`config.mk`:
```
export PLATFORM = asap7
export DESIGN_NAME = a5_keystream_fetcher
export DESIGN_NICKNAME = d
export VERILOG_FILES = /design/src/rtl/a5_pkg.sv /design/src/rtl/a5_ks_fifo.sv /design/src/rtl/a5_keystream_fetcher.sv
export SDC_FILE = /design/constraint.sdc
export NUM_CORES = 1
export LEC_CHECK = 0
export BUFFER_PORTS_ARGS = -buffer_cell BUFx2_ASAP7_75t_R
export CORE_MARGIN = 1
export CORE_UTILIZATION = 31
export CORNER = TC
export DETAILED_ROUTE_END_ITERATION = 7
export PLACE_DENSITY = 0.6
export SLEW_MARGIN = 20
export SYNTH_ARGS = -nofsm -noshare
export SYNTH_HDL_FRONTEND = slang
export SYNTH_HIERARCHICAL = 1
export SYNTH_MINIMUM_KEEP_SIZE = 0
export SYNTH_SLANG_ARGS = --single-unit
```
`constraint.sdc`:
```
# times in ps, capacitances in fF
create_clock -name clk -period 560 [get_ports clk]
set_input_delay 56 -clock clk [delete_from_list [all_inputs] [get_ports clk]]
set_output_delay 56 -clock clk [all_outputs]
set_load 0.5 [all_outputs]
```
`src/rtl/a5_pkg.sv`:
```
// a5_pkg: shared state encoding and Wishbone constants for the A5/1 keystream path
package a5_pkg;
  typedef enum logic [1:0] {IDLE, ISSUE, WAIT_ACK, GAP} fetch_state_e;
  localparam logic [3:0]  WB_SEL_ALL   = 4'hF;
  localparam logic [31:0] KS_DATA_ADDR = 32'h0;
endpackage

```
`src/rtl/a5_ks_fifo.sv`:
```
// a5_ks_fifo: first-word fall-through FIFO buffering fetched keystream words
module a5_ks_fifo #(
  parameter int WIDTH = 32,
  parameter int DEPTH = 4
) (
  input  logic                     clk,
  input  logic                     reset_n,
  input  logic                     push,
  input  logic [WIDTH-1:0]         din,
  input  logic                     pop,
  output logic [WIDTH-1:0]         dout,
  output logic                     empty,
  output logic                     full,
  output logic [$clog2(DEPTH):0]   count
);
  localparam int AW = $clog2(DEPTH);
  logic [WIDTH-1:0] mem_q [DEPTH];
  logic [AW-1:0]    rd_q, wr_q;
  logic [AW:0]      cnt_q;
  logic             do_push, do_pop;
  assign empty   = cnt_q == '0;
  assign full    = cnt_q == (AW+1)'(DEPTH);
  assign count   = cnt_q;
  assign dout    = mem_q[rd_q];
  assign do_pop  = pop && !empty;
  assign do_push = push && (!full || do_pop);
  always_ff @(posedge clk or negedge reset_n) begin
    if (!reset_n) begin
      for (int i = 0; i < DEPTH; i++) mem_q[i] <= '0;
      rd_q  <= '0;
      wr_q  <= '0;
      cnt_q <= '0;
    end else begin
      if (do_push) begin
        mem_q[wr_q] <= din;
        wr_q        <= wr_q + 1'b1;
      end
      if (do_pop) rd_q <= rd_q + 1'b1;
      cnt_q <= cnt_q + (AW+1)'(do_push) - (AW+1)'(do_pop);
    end
  end
endmodule

```
`src/rtl/a5_keystream_fetcher.sv`:
```
// a5_keystream_fetcher: Wishbone read initiator streaming A5/1 keystream words through a FIFO
module a5_keystream_fetcher
  import a5_pkg::*;
#(
  parameter logic [31:0] KS_ADDR        = KS_DATA_ADDR,
  parameter int          FIFO_DEPTH     = 4,
  parameter int          TIMEOUT_CYCLES = 16
) (
  input  logic        clk,
  input  logic        reset_n,
  input  logic        start,
  input  logic [15:0] word_count,
  output logic        busy,
  output logic        done,
  output logic        timeout_err,
  output logic        wbm_cyc_o,
  output logic        wbm_stb_o,
  output logic        wbm_we_o,
  output logic [3:0]  wbm_sel_o,
  output logic [31:0] wbm_adr_o,
  input  logic [31:0] wbm_dat_i,
  input  logic        wbm_ack_i,
  output logic [31:0] ks_data,
  output logic        ks_valid,
  input  logic        ks_ready
);
  localparam int TW = $clog2(TIMEOUT_CYCLES + 1);
  localparam int CW = $clog2(FIFO_DEPTH) + 1;
  fetch_state_e  state_q;
  logic [15:0]   remaining_q;
  logic [TW-1:0] tcnt_q;
  logic          busy_q, done_q, terr_q, stb_q;
  logic [3:0]    sel_q;
  logic [31:0]   adr_q;
  logic          fifo_push, fifo_pop, fifo_empty, fifo_full;
  logic [CW-1:0] fifo_count;
  assign busy        = busy_q;
  assign done        = done_q;
  assign timeout_err = terr_q;
  assign wbm_cyc_o   = stb_q;
  assign wbm_stb_o   = stb_q;
  assign wbm_we_o    = 1'b0;
  assign wbm_sel_o   = sel_q;
  assign wbm_adr_o   = adr_q;
  assign ks_valid    = !fifo_empty;
  assign fifo_pop    = ks_valid && ks_ready;
  // Only a read issued with a free slot can be acked, so the full guard never drops data.
  assign fifo_push   = (state_q == WAIT_ACK) && wbm_ack_i && (!fifo_full || fifo_pop);
  a5_ks_fifo #(.WIDTH(32), .DEPTH(FIFO_DEPTH)) u_fifo (
    .clk     (clk),
    .reset_n (reset_n),
    .push    (fifo_push),
    .din     (wbm_dat_i),
    .pop     (fifo_pop),
    .dout    (ks_data),
    .empty   (fifo_empty),
    .full    (fifo_full),
    .count   (fifo_count)
  );
  always_ff @(posedge clk or negedge reset_n) begin
    if (!reset_n) begin
      state_q     <= IDLE;
      remaining_q <= '0;
      tcnt_q      <= '0;
      busy_q      <= 1'b0;
      done_q      <= 1'b0;
      terr_q      <= 1'b0;
      stb_q       <= 1'b0;
      sel_q       <= '0;
      adr_q       <= '0;
    end else begin
      done_q <= 1'b0;
      case (state_q)
        IDLE: if (start) begin
          terr_q <= 1'b0;
          if (word_count != '0) begin
            remaining_q <= word_count;
            busy_q      <= 1'b1;
            state_q     <= ISSUE;
          end else done_q <= 1'b1;
        end
        ISSUE: if (fifo_count < CW'(FIFO_DEPTH)) begin
          stb_q   <= 1'b1;
          sel_q   <= WB_SEL_ALL;
          adr_q   <= KS_ADDR;
          tcnt_q  <= '0;
          state_q <= WAIT_ACK;
        end
        WAIT_ACK: begin
          tcnt_q <= tcnt_q + TW'(1);
          if (wbm_ack_i) begin
            stb_q       <= 1'b0;
            sel_q       <= '0;
            adr_q       <= '0;
            remaining_q <= remaining_q - 16'd1;
            if (remaining_q == 16'd1) begin
              done_q  <= 1'b1;
              busy_q  <= 1'b0;
              state_q <= IDLE;
            end else state_q <= GAP;
          end else if (tcnt_q == TW'(TIMEOUT_CYCLES - 1)) begin
            stb_q       <= 1'b0;
            sel_q       <= '0;
            adr_q       <= '0;
            remaining_q <= '0;
            terr_q      <= 1'b1;
            done_q      <= 1'b1;
            busy_q      <= 1'b0;
            state_q     <= IDLE;
          end
        end
        GAP:     state_q <= ISSUE;
        default: state_q <= IDLE;
      endcase
    end
  end
endmodule

```
==> results.yml, run 1 <==
timing:
  fin_skew_ps: 12.9
  hold_viol_final: 0
  period_share_pct: 80.9
  final-max-slew-violation-count: 0
  fmax_mhz: 2210
  grt_setup_unrepaired: "no"
  worst_pin_slew_ps: 215
  timing.final.crit_period_ps: 453
  max-slew-margin-rel_pct: 32.7
  setup_viol: 0
  finalSetupTns_ps: 0
die:
  die_w_um: 22.7
  dieArea_um2: 514
  rows: 76
  ios: 128
  die_h_um: 22.7
  core_area_um2: 423
  initial_core_util_pct: 31.3
job:
  cap_violations: 0
global_route:
  grt_max_degree: 131
  grt_overflow_total: 0
  grt_pass1_vias: 8518
  grt_first_pass_wirelength_um: 4340
  grt.total_usage_pct: 6.58
cts:
  cts_tree: "built"
  cts.reportedPaths.clkPinSlew_ps: 16
  postCtsSetupRepairBufs: 0
  clk_latency_ps: 93
  tritoncts.num_buffers: 17
  htree_num_levels: 4
  cts_root_buf: "BUFx4"
  clock_path_buffers: 2
  numClockSinks: 162
finish:
  fin_util_pct: 36.3
  stdcell_area_um2: 154
  syn_to_final_growth_pct: 15.9
  layout.nets: 1274
  num_antenna_cells: 0
  drive_above_1_share_pct: 30.1
pwr:
  vdd_ir_drop_max_mv: 3.29
  power_w: 0.00182
  p_leak_nw: 104
  powerDensity_nw_per_um2: 11900
logic_synthesis:
  syn_area_um2: 132
  synth_top_area_cell: "DFFASRHQNx1"
  synth_commonest_cells: "162 x DFFASRHQNx1, 106 x AO21x1, 105 x INVx1"
  yosys_warnings: 33
  syn_area_per_cell_um2: 0.138
  synthFlopType: "DFFASRHQNx1"
  yosysMostFrequentCell: "DFFASRHQNx1"
  synth.top_cell.area_share_pct: 46.4
  ys_types: 38
  async_flop_share_pct: 100
  synth_seq_cells: 162
  synthCells: 960
  ys_top_cells_by_area: "DFFASRHQNx1 46%, AO21x1 7.0%, NAND2x1 6.7%"
  synth_seq_area_share_pct: 46.4
detailed_routing:
  drc: 0
  routed-via-count: 9257
  drt_iter0_markers: 208
  wl_per_cell_um: 1.99
  finalWirelength_um: 2750
  drt_first_pass_iters: 4
  vias_per_cell: 6.69
  postRouteAntennaNets: 0
critical_path:
  crit_arrival_ps: 397
  r2r_slack_ps: 110
  required_ps: 504
  cp-end-kind: "output pin"
  critPathKind: "flip-flop to output pin"
  critPathMaxFanout: 54
  crit_path_start_kind: "flip-flop"
place:
  port_buffers: 94
  dp_hpwl_um: 1750
  postPlaceCellArea_um2: 144
  gp_congestion: 0.534
status:
  status: "finished, final reports clean"
worst_hold_path:
  hp-class: "input pin to flip-flop"
## kinds of logic (layout without fill, tap and decap cells)
logic type	after synthesis	after routing	synth area share [%]
other	3	195	0.0990
AOI/OAI and AO/OA	298	298	23.1
buffers and inverters	208	288	10.5
xor gates and xnor gates	9	9	1.09
and+or+nand+nor	279	279	18.7
adders and majority gates	1	1	0.154
DFF	162	162	46.4
## registers in the layout, summed over array words and instances, names as in the netlist
| name | flops |
|---|---|
| u_fifo/mem_q | 128 |
| state_q | 2 |
| tcnt_q | 5 |
| remaining_q | 16 |
| u_fifo/count | 3 |
| done | 1 |
| u_fifo/rd_q | 2 |
| timeout_err | 1 |
| busy | 1 |
| wbm_sel_o | 1 |
| u_fifo/wr_q | 2 |
## cell type report
type                            instances  area [µm²]
Tie cell                              195        8.53
Fill cell                            2021         270
Clock inverter                          8        1.04
Timing Repair Buffer                  151        12.2
Multi-Input combinational cell        587        57.1
Inverter                              106        4.65
Clock buffer                           23        4.27
Sequential cell                       162        61.4
Tap cell                              152        4.43
## metrics by stage
| step | hold slack, ps | cells | setup WS [ps] |
|---|---|---|---|
| 2_1_floorplan | 34.8 | 1152 | 175 |
| 3_3_place_gp | 59.7 | 1307 | 139 |
| 3_5_place_dp | 60.4 | 1307 | 133 |
| 4_1_cts | 3.11 | 1371 | 125 |
| 5_1_grt | 0.875 | 1384 | 89.1 |
| 6_report | 7.42 | 1384 | 107 |
## worst paths after layout
| path | from | to | depth (start not counted) |
|---|---|---|---|
| max | u_fifo/rd_q[0]$_DFFE_PN0P_ | ks_data[5] | 7 |
| min | word_count[2] | remaining_q[2]$_DFFE_PN0P_ | 3 |
| max reg2reg | u_fifo/count[1]$_DFF_PN0_ | u_fifo/mem_q[26]$_DFFE_PN0P_ | 8 |
| min reg2reg | u_fifo/mem_q[66]$_DFFE_PN0P_ | u_fifo/mem_q[66]$_DFFE_PN0P_ | 1 |
| max in group asynchronous | reset_n | tcnt_q[1]$_DFFE_PN0P_ | 3 |
| min in group asynchronous | reset_n | u_fifo/mem_q[54]$_DFFE_PN0P_ | 2 |
## routing by layer
layer,global-route usage [%],vias to the layer above,wire length [µm]
M2,15.6,5217,1120
M1,-,3474,-
M6,0,0,0
M3,12.6,485,1310
M7,0,-,0
M5,1.62,0,70
M4,2.47,81,250
## cells in the final DEF (no fill, tap or decap), types with 9 or more instances in the layout
cell type / synthesis / layout
BUFx2: 73 / 139
AO21x2: 34 / 34
AO21x1: 106 / 106
OA211x2: 35 / 35
OR3x1: 24 / 24
BUFx10: 0 / 20
TIELOx1: 1 / 33
NAND2x1: 101 / 101
NOR2x1: 76 / 76
AND3x1: 43 / 43
DFFASRHQNx1: 162 / 162
AO22x2: 9 / 9
AND2x2: 14 / 14
TIEHIx1: 2 / 162
OA21x2: 78 / 78
INVx1: 105 / 105
AOI21x1: 13 / 13
AO32x1: 10 / 10
## worst max-delay path, stage by stage, from the launching register on
cell         delay [ps]
DFFASRHQNx1          60
BUFx6f               39
BUFx24               44
BUFx16f              37
NAND2x1              12
OA211x2              37
AO21x1               25
BUFx2                20
## where the power goes
part / internal [W] / total (W) / switching (W)
clock network: 0.000164 / 0.000304 / 0.000140
registers: 0.000550 / 0.000666 / 0.000116
logic: 0.000470 / 0.000850 / 0.000380
## repair_timing
item                      CTS  global route
hold buffers               33            11
hold endpoints to repair   97            11
resized for setup           0             0
No activity file was read; power rests on OpenSTA's default activity.
==> inputs of run 2 (changes only) <==
==> constraint.sdc (replaced) <==
# times in ps, capacitances in fF
create_clock -name clk -period 460 [get_ports clk]
set_input_delay 46 -clock clk [delete_from_list [all_inputs] [get_ports clk]]
set_output_delay 46 -clock clk [all_outputs]
set_load 0.5 [all_outputs]
==> run 2 against run 1 <==
Combinational power grew 21%; highest routed layer unchanged; critical path depth grew 1; via count grew 2.9%; non-clock buffer count grew 52; largest power group unchanged.
==> results.yml, run 2 (same netlist as run 1, synthesis figures left out) <==
timing:
  period_share_pct: 86.9
  worst_slack_ps: 60.3
  finalSetupTns_ps: 0
  timing.final.crit_period_ps: 400
  fmax_mhz: 2500
  final-max-slew-violation-count: 0
  worst_pin_slew_ps: 139
  grt_setup_unrepaired: "no"
  setup_viol: 0
  hold_viol_final: 0
  fin_skew_ps: 6.74
  max-slew-margin-rel_pct: 56.5
finish:
  largest_reg_flops: 128
  stdcell_area_um2: 157
  largest_registers: "u_fifo/mem_q: 128 flops, remaining_q: 16 flops, tcnt_q: 5 flops"
  fillCellCount: 2125
  top_register: "u_fifo/mem_q"
  final_cell_mix: "181 x BUFx2, 162 x DFFASRHQNx1, 162 x TIEHIx1"
  final_common_cell: "BUFx2"
  layout.nets: 1326
  syn_to_final_growth_pct: 18.5
  num_antenna_cells: 0
  drive_above_1_share_pct: 32.9
pwr:
  switching_share_pct: 35.2
  clock_power_share_pct: 16.5
  powerDensity_nw_per_um2: 14000
  pwr-share-seq_pct: 36.7
  p_int_w: 0.00143
  vdd_ir_drop_max_mv: 4.07
  p_leak_nw: 107
  p_comb_share_pct: 46.8
  p_sw_w: 0.000776
detailed_routing:
  drt_first_pass_iters: 4
  wl_per_cell_um: 1.96
  m3_length_um: 1340
  drc: 0
  postRouteAntennaNets: 0
  finalWirelength_um: 2810
  vias_per_cell: 6.63
  wirelength_m2_um: 1140
  routed-via-count: 9521
  drt_iter0_markers: 152
  wl_m4_um: 265
critical_path:
  crit_chain: "AND3x1 -> INVx1 -> AND2x2 -> OA21x2 -> NAND2x1 -> AO211x2 -> BUFx3 -> OA21x2"
  critPathKind: "flip-flop to flip-flop"
  reg2reg_from: "u_fifo/count[2]$_DFF_PN0_"
  crit_path_start_kind: "flip-flop"
  cpMostUsedCell: "OA21x2"
  critPathSlowestCell: "DFFASRHQNx1"
  path_buf_inv: 2
  required_ps: 525
  slowest_delay_ps: 80
  critPathMaxFanout: 19
  crit_family: "compound AO/OA/AOI/OAI gates"
  crit_arrival_ps: 465
  critPathLaunch: "u_fifo/count[2]$_DFF_PN0_"
  cp-end-kind: "flip-flop"
cts:
  numClockSinks: 162
  cts_tree: "built"
  clock_path_buffers: 2
  htree_num_levels: 4
  cts.reportedPaths.clkPinSlew_ps: 17
  clk_latency_ps: 86
  tritoncts.num_buffers: 17
  cts_root_buf: "BUFx4"
global_route:
  grt_first_pass_wirelength_um: 4440
  grt.total_usage_pct: 6.71
  grt_max_degree: 75
  grt_pass1_vias: 8624
  grt_overflow_total: 0
die:
  dieArea_um2: 514
  initial_core_util_pct: 31.3
  die_w_um: 22.7
  core_area_um2: 423
  rows: 76
  ios: 128
  die_h_um: 22.7
worst_hold_path:
  hp-start: "wbm_dat_i[19]"
  hp-class: "input pin to flip-flop"
status:
  status: "finished, final reports clean"
place:
  dp_hpwl_um: 1810
  postPlaceCellArea_um2: 145
  dp_worst_setup_slack_ps: 66.3
  gp_congestion: 0.536
  port_buffers: 94
job:
  cap_violations: 0
==> run 2: cell count changes in the layout (fill, tap and decap cells not counted), sizes merged <==
cell	delta
BUF	+50
CKINVDC	+1
==> run 2: final timing paths <==
path / end / slack, ps / cells after the start
min: u_fifo/mem_q[19]$_DFFE_PN0P_ / 5 / 3
min in group asynchronous: u_fifo/mem_q[55]$_DFFE_PN0P_ / 5 / 3
max in group asynchronous: remaining_q[2]$_DFFE_PN0P_ / 331 / 4
max reg2reg: u_fifo/mem_q[60]$_DFFE_PN0P_ / 60 / 8
max: u_fifo/mem_q[60]$_DFFE_PN0P_ / 60 / 8
min reg2reg: u_fifo/mem_q[65]$_DFFE_PN0P_ / 60 / 1
==> run 2: what timing repair did <==
item / in CTS / in global routing
hold endpoints to repair: 183 / 44
setup endpoints to repair: 0 / 0
gates resized for setup: 0 / 0
setup buffers: 0 / 0
hold buffers: 63 / 25
==> run 2: cell type report <==
type                       instances  area (µm²)  area share [%]
clock buffer                      21        4.10            2.61
tap                              152        4.43            2.82
multi-input combinational        587        57.1            36.3
inverter                         106        4.65            2.96
sequential                       162        61.4            39.1
timing repair buffer             203        15.5            9.90
clock inverter                     9        1.28           0.817
tie                              195        8.53            5.43
==> run 2: worst reg2reg max path, delay by kind of cell, from the launching register on <==
kind | cells | stage delay [ps]
AO/OA/AOI/OAI | 3 | 135
AND/OR/NAND/NOR | 3 | 96
flip-flops | 1 | 80
buffers and inverters | 2 | 69
==> run 2: power by group through the flow <==
| stage | registers, W | logic [W] | clock network (W) |
|---|---|---|---|
| floorplan | 0.000802 | 0.000859 | 0 |
| global placement | 0.000817 | 0.00102 | 0 |
| detailed placement | 0.000818 | 0.00102 | 0 |
| CTS | 0.000809 | 0.00104 | 0.000370 |
| global route | 0.000821 | 0.00109 | 0.000383 |
| finish | 0.000809 | 0.00103 | 0.000364 |
==> run 2: metrics by stage <==
stage | power, W | hold WS (ps) | utilization (%) | std cells
finish | 0.00221 | 4.96 | 37.1 | 1435
global route | 0.00230 | 0.233 | 37.1 | 1435
CTS | 0.00222 | 0.0808 | 36.7 | 1410
detailed placement | 0.00184 | 60.9 | 34.3 | 1317
global placement | 0.00183 | 60.0 | 34.3 | 1317
floorplan | 0.00166 | 24.8 | - | 1152
==> run 2: per-layer routing <==
layer / part of all wire [%] / track usage [%]
M2: 41 / 16.0
M6: 0 / 0
M4: 9.4 / 2.18
M5: 2.3 / 1.63
M3: 48 / 13.0
M7: 0 / 0
==> inputs of run 3 (changes only) <==
--- a/config.mk
+++ b/config.mk
@@ -7,10 +7,10 @@
 export LEC_CHECK = 0
 export BUFFER_PORTS_ARGS = -buffer_cell BUFx2_ASAP7_75t_R
 export CORE_MARGIN = 1
-export CORE_UTILIZATION = 31
+export CORE_UTILIZATION = 45
 export CORNER = TC
 export DETAILED_ROUTE_END_ITERATION = 7
-export PLACE_DENSITY = 0.6
+export PLACE_DENSITY = 0.76
 export SLEW_MARGIN = 20
 export SYNTH_ARGS = -nofsm -noshare
 export SYNTH_HDL_FRONTEND = slang
==> run 3 against run 2 <==
Core utilization grew 16 points; clock power rose by 1%; design area shrank 1.1%; die area shrank 29%; power is 0.29% lower; critical path type unchanged; critical endpoint is now u_fifo/mem_q[85]$_DFFE_PN0P_; largest power group unchanged.
==> results.yml, run 3 (same netlist as run 1, synthesis figures left out) <==
cts:
  cts_root_buf: "BUFx4"
  htree_num_levels: 4
  cts.repair.resized: 0
  holdBufCountCts: 45
  clock_path_buffers: 2
  cts_tree: "built"
  tritoncts.num_buffers: 17
  cts.reportedPaths.clkPinSlew_ps: 17
  postCtsSetupRepairBufs: 0
  clk_latency_ps: 85
  numClockSinks: 162
critical_path:
  critPathMaxFanout: 32
  crit_path_start_kind: "flip-flop"
  critPathKind: "flip-flop to flip-flop"
  required_ps: 525
  timing.rr.end: "u_fifo/mem_q[85]$_DFFE_PN0P_"
  reg2reg_depth: 7
  reg2reg_from: "u_fifo/count[2]$_DFF_PN0_"
  crit_arrival_ps: 463
  r2r_slack_ps: 62
  cp-end-kind: "flip-flop"
finish:
  fillCellCount: 1512
  drive_above_1_share_pct: 31.6
  layout.nets: 1299
  regArea_um2: 61.4
  final_cell_mix: "162 x DFFASRHQNx1, 162 x TIEHIx1, 154 x BUFx2"
  largest_registers: "u_fifo/mem_q: 128 flops, remaining_q: 16 flops, tcnt_q: 5 flops"
  largest_reg_flops: 128
  num_antenna_cells: 0
  syn_to_final_growth_pct: 17.2
  multi_input_area_um2: 57.1
  top_register: "u_fifo/mem_q"
detailed_routing:
  finalWirelength_um: 2560
  drt_iter0_markers: 241
  routed-via-count: 9362
  drt_first_pass_iters: 4
  drc: 0
  vias_per_cell: 6.76
  postRouteAntennaNets: 0
  wl_per_cell_um: 1.85
status:
  status: "finished, final reports clean"
global_route:
  grt_overflow_total: 0
  grt_first_pass_wirelength_um: 4160
  grt_pass1_vias: 8627
  grt_max_degree: 73
  grt.total_usage_pct: 8.57
die:
  dieArea_um2: 367
  initial_core_util_pct: 45.5
  core_area_um2: 291
  rows: 63
  die_w_um: 19.2
  ios: 128
  die_h_um: 19.2
worst_hold_path:
  hold_path_depth: 3
  hold_end: "u_fifo/mem_q[21]$_DFFE_PN0P_"
  hp-start: "wbm_dat_i[21]"
  hp-class: "input pin to flip-flop"
pwr:
  powerDensity_nw_per_um2: 14200
  vdd_ir_drop_max_mv: 4.99
  p_leak_nw: 106
  power_w: 0.00220
job:
  cap_violations: 0
timing:
  hold_viol_final: 0
  grt_setup_unrepaired: "no"
  whs_ps: 4.11
  finalSetupTns_ps: 0
  final-max-slew-violation-count: 0
  max-slew-margin-rel_pct: 51.4
  worst_pin_slew_ps: 156
  timing.final.crit_period_ps: 398
  fmax_mhz: 2510
  fin_skew_ps: 5.91
  setup_viol: 0
  period_share_pct: 86.5
place:
  gp_congestion: 0.539
  port_buffers: 94
  dp_hpwl_um: 1680
run 3: changes by cell type in the layout (fill, tap and decap cells not counted), moves of 2 or more:
cell	delta
BUFx2	-27
BUFx8	-2
CKINVDCx5p33	+2
INVx3	-2
INVx5	+2
run 3: how the worst max path moves through the flow:
stage	startpoint	end	slack (ps)	cells past startpoint
after floorplan	u_fifo/count[1]$_DFF_PN0_	u_fifo/count[2]$_DFF_PN0_	75	11
after global placement	u_fifo/count[2]$_DFF_PN0_	u_fifo/mem_q[85]$_DFFE_PN0P_	77	7
after detailed placement	u_fifo/count[2]$_DFF_PN0_	u_fifo/mem_q[64]$_DFFE_PN0P_	68	7
after CTS	u_fifo/count[2]$_DFF_PN0_	u_fifo/mem_q[86]$_DFFE_PN0P_	65	7
after global routing	u_fifo/count[2]$_DFF_PN0_	u_fifo/mem_q[14]$_DFFE_PN0P_	46	8
final	u_fifo/count[2]$_DFF_PN0_	u_fifo/mem_q[85]$_DFFE_PN0P_	62	7
run 3: per-stage QoR:
stage                     cells  util, %  worst slack [ps]  cell area [µm²]
after CTS                  1367     52.8              64.7              154
after global placement     1290     49.6              76.8              144
final                      1384     53.3              61.9              155
after global routing       1384     53.3              46.2              155
after floorplan            1152        -              75.3              141
after detailed placement   1290     49.6              68.2              144
run 3: area by class of cell:
type                    count  area share [%]
flip-flops and latches    162            39.6
multi-input cells         587            36.8
repair buffers            176            8.86
tie cells                 195            5.50
inverters                 106            3.00
clock buffers              19            2.41
well taps                 126            2.37
clock inverters            13            1.54
run 3: critical path, cell delays in order, from the launching register on:
cell         delay [ps]
DFFASRHQNx1          79
AND3x1               45
INVx1                16
AND2x2               32
OA21x2               42
OA211x2              51
NAND2x2              62
AO21x2               42
run 3: layer usage:
layer  wire length [µm]  share of wire (%)  vias to the layer above  global-route usage (%)
M1                    -                  -                     3525                       -
M3                 1300                 51                      557                    17.7
M2                  953                 37                     5190                    19.8
M5                   82                3.2                        0                    2.33
M7                    0                  0                        -                       0
M6                    0                  0                        0                       0
M4                  230                9.0                       90                    1.97
run 3: power breakdown:
part	switching [W]	total [W]	internal (W)
logic	0.000456	0.00102	0.000563
clock network	0.000182	0.000368	0.000186
registers	0.000143	0.000812	0.000669
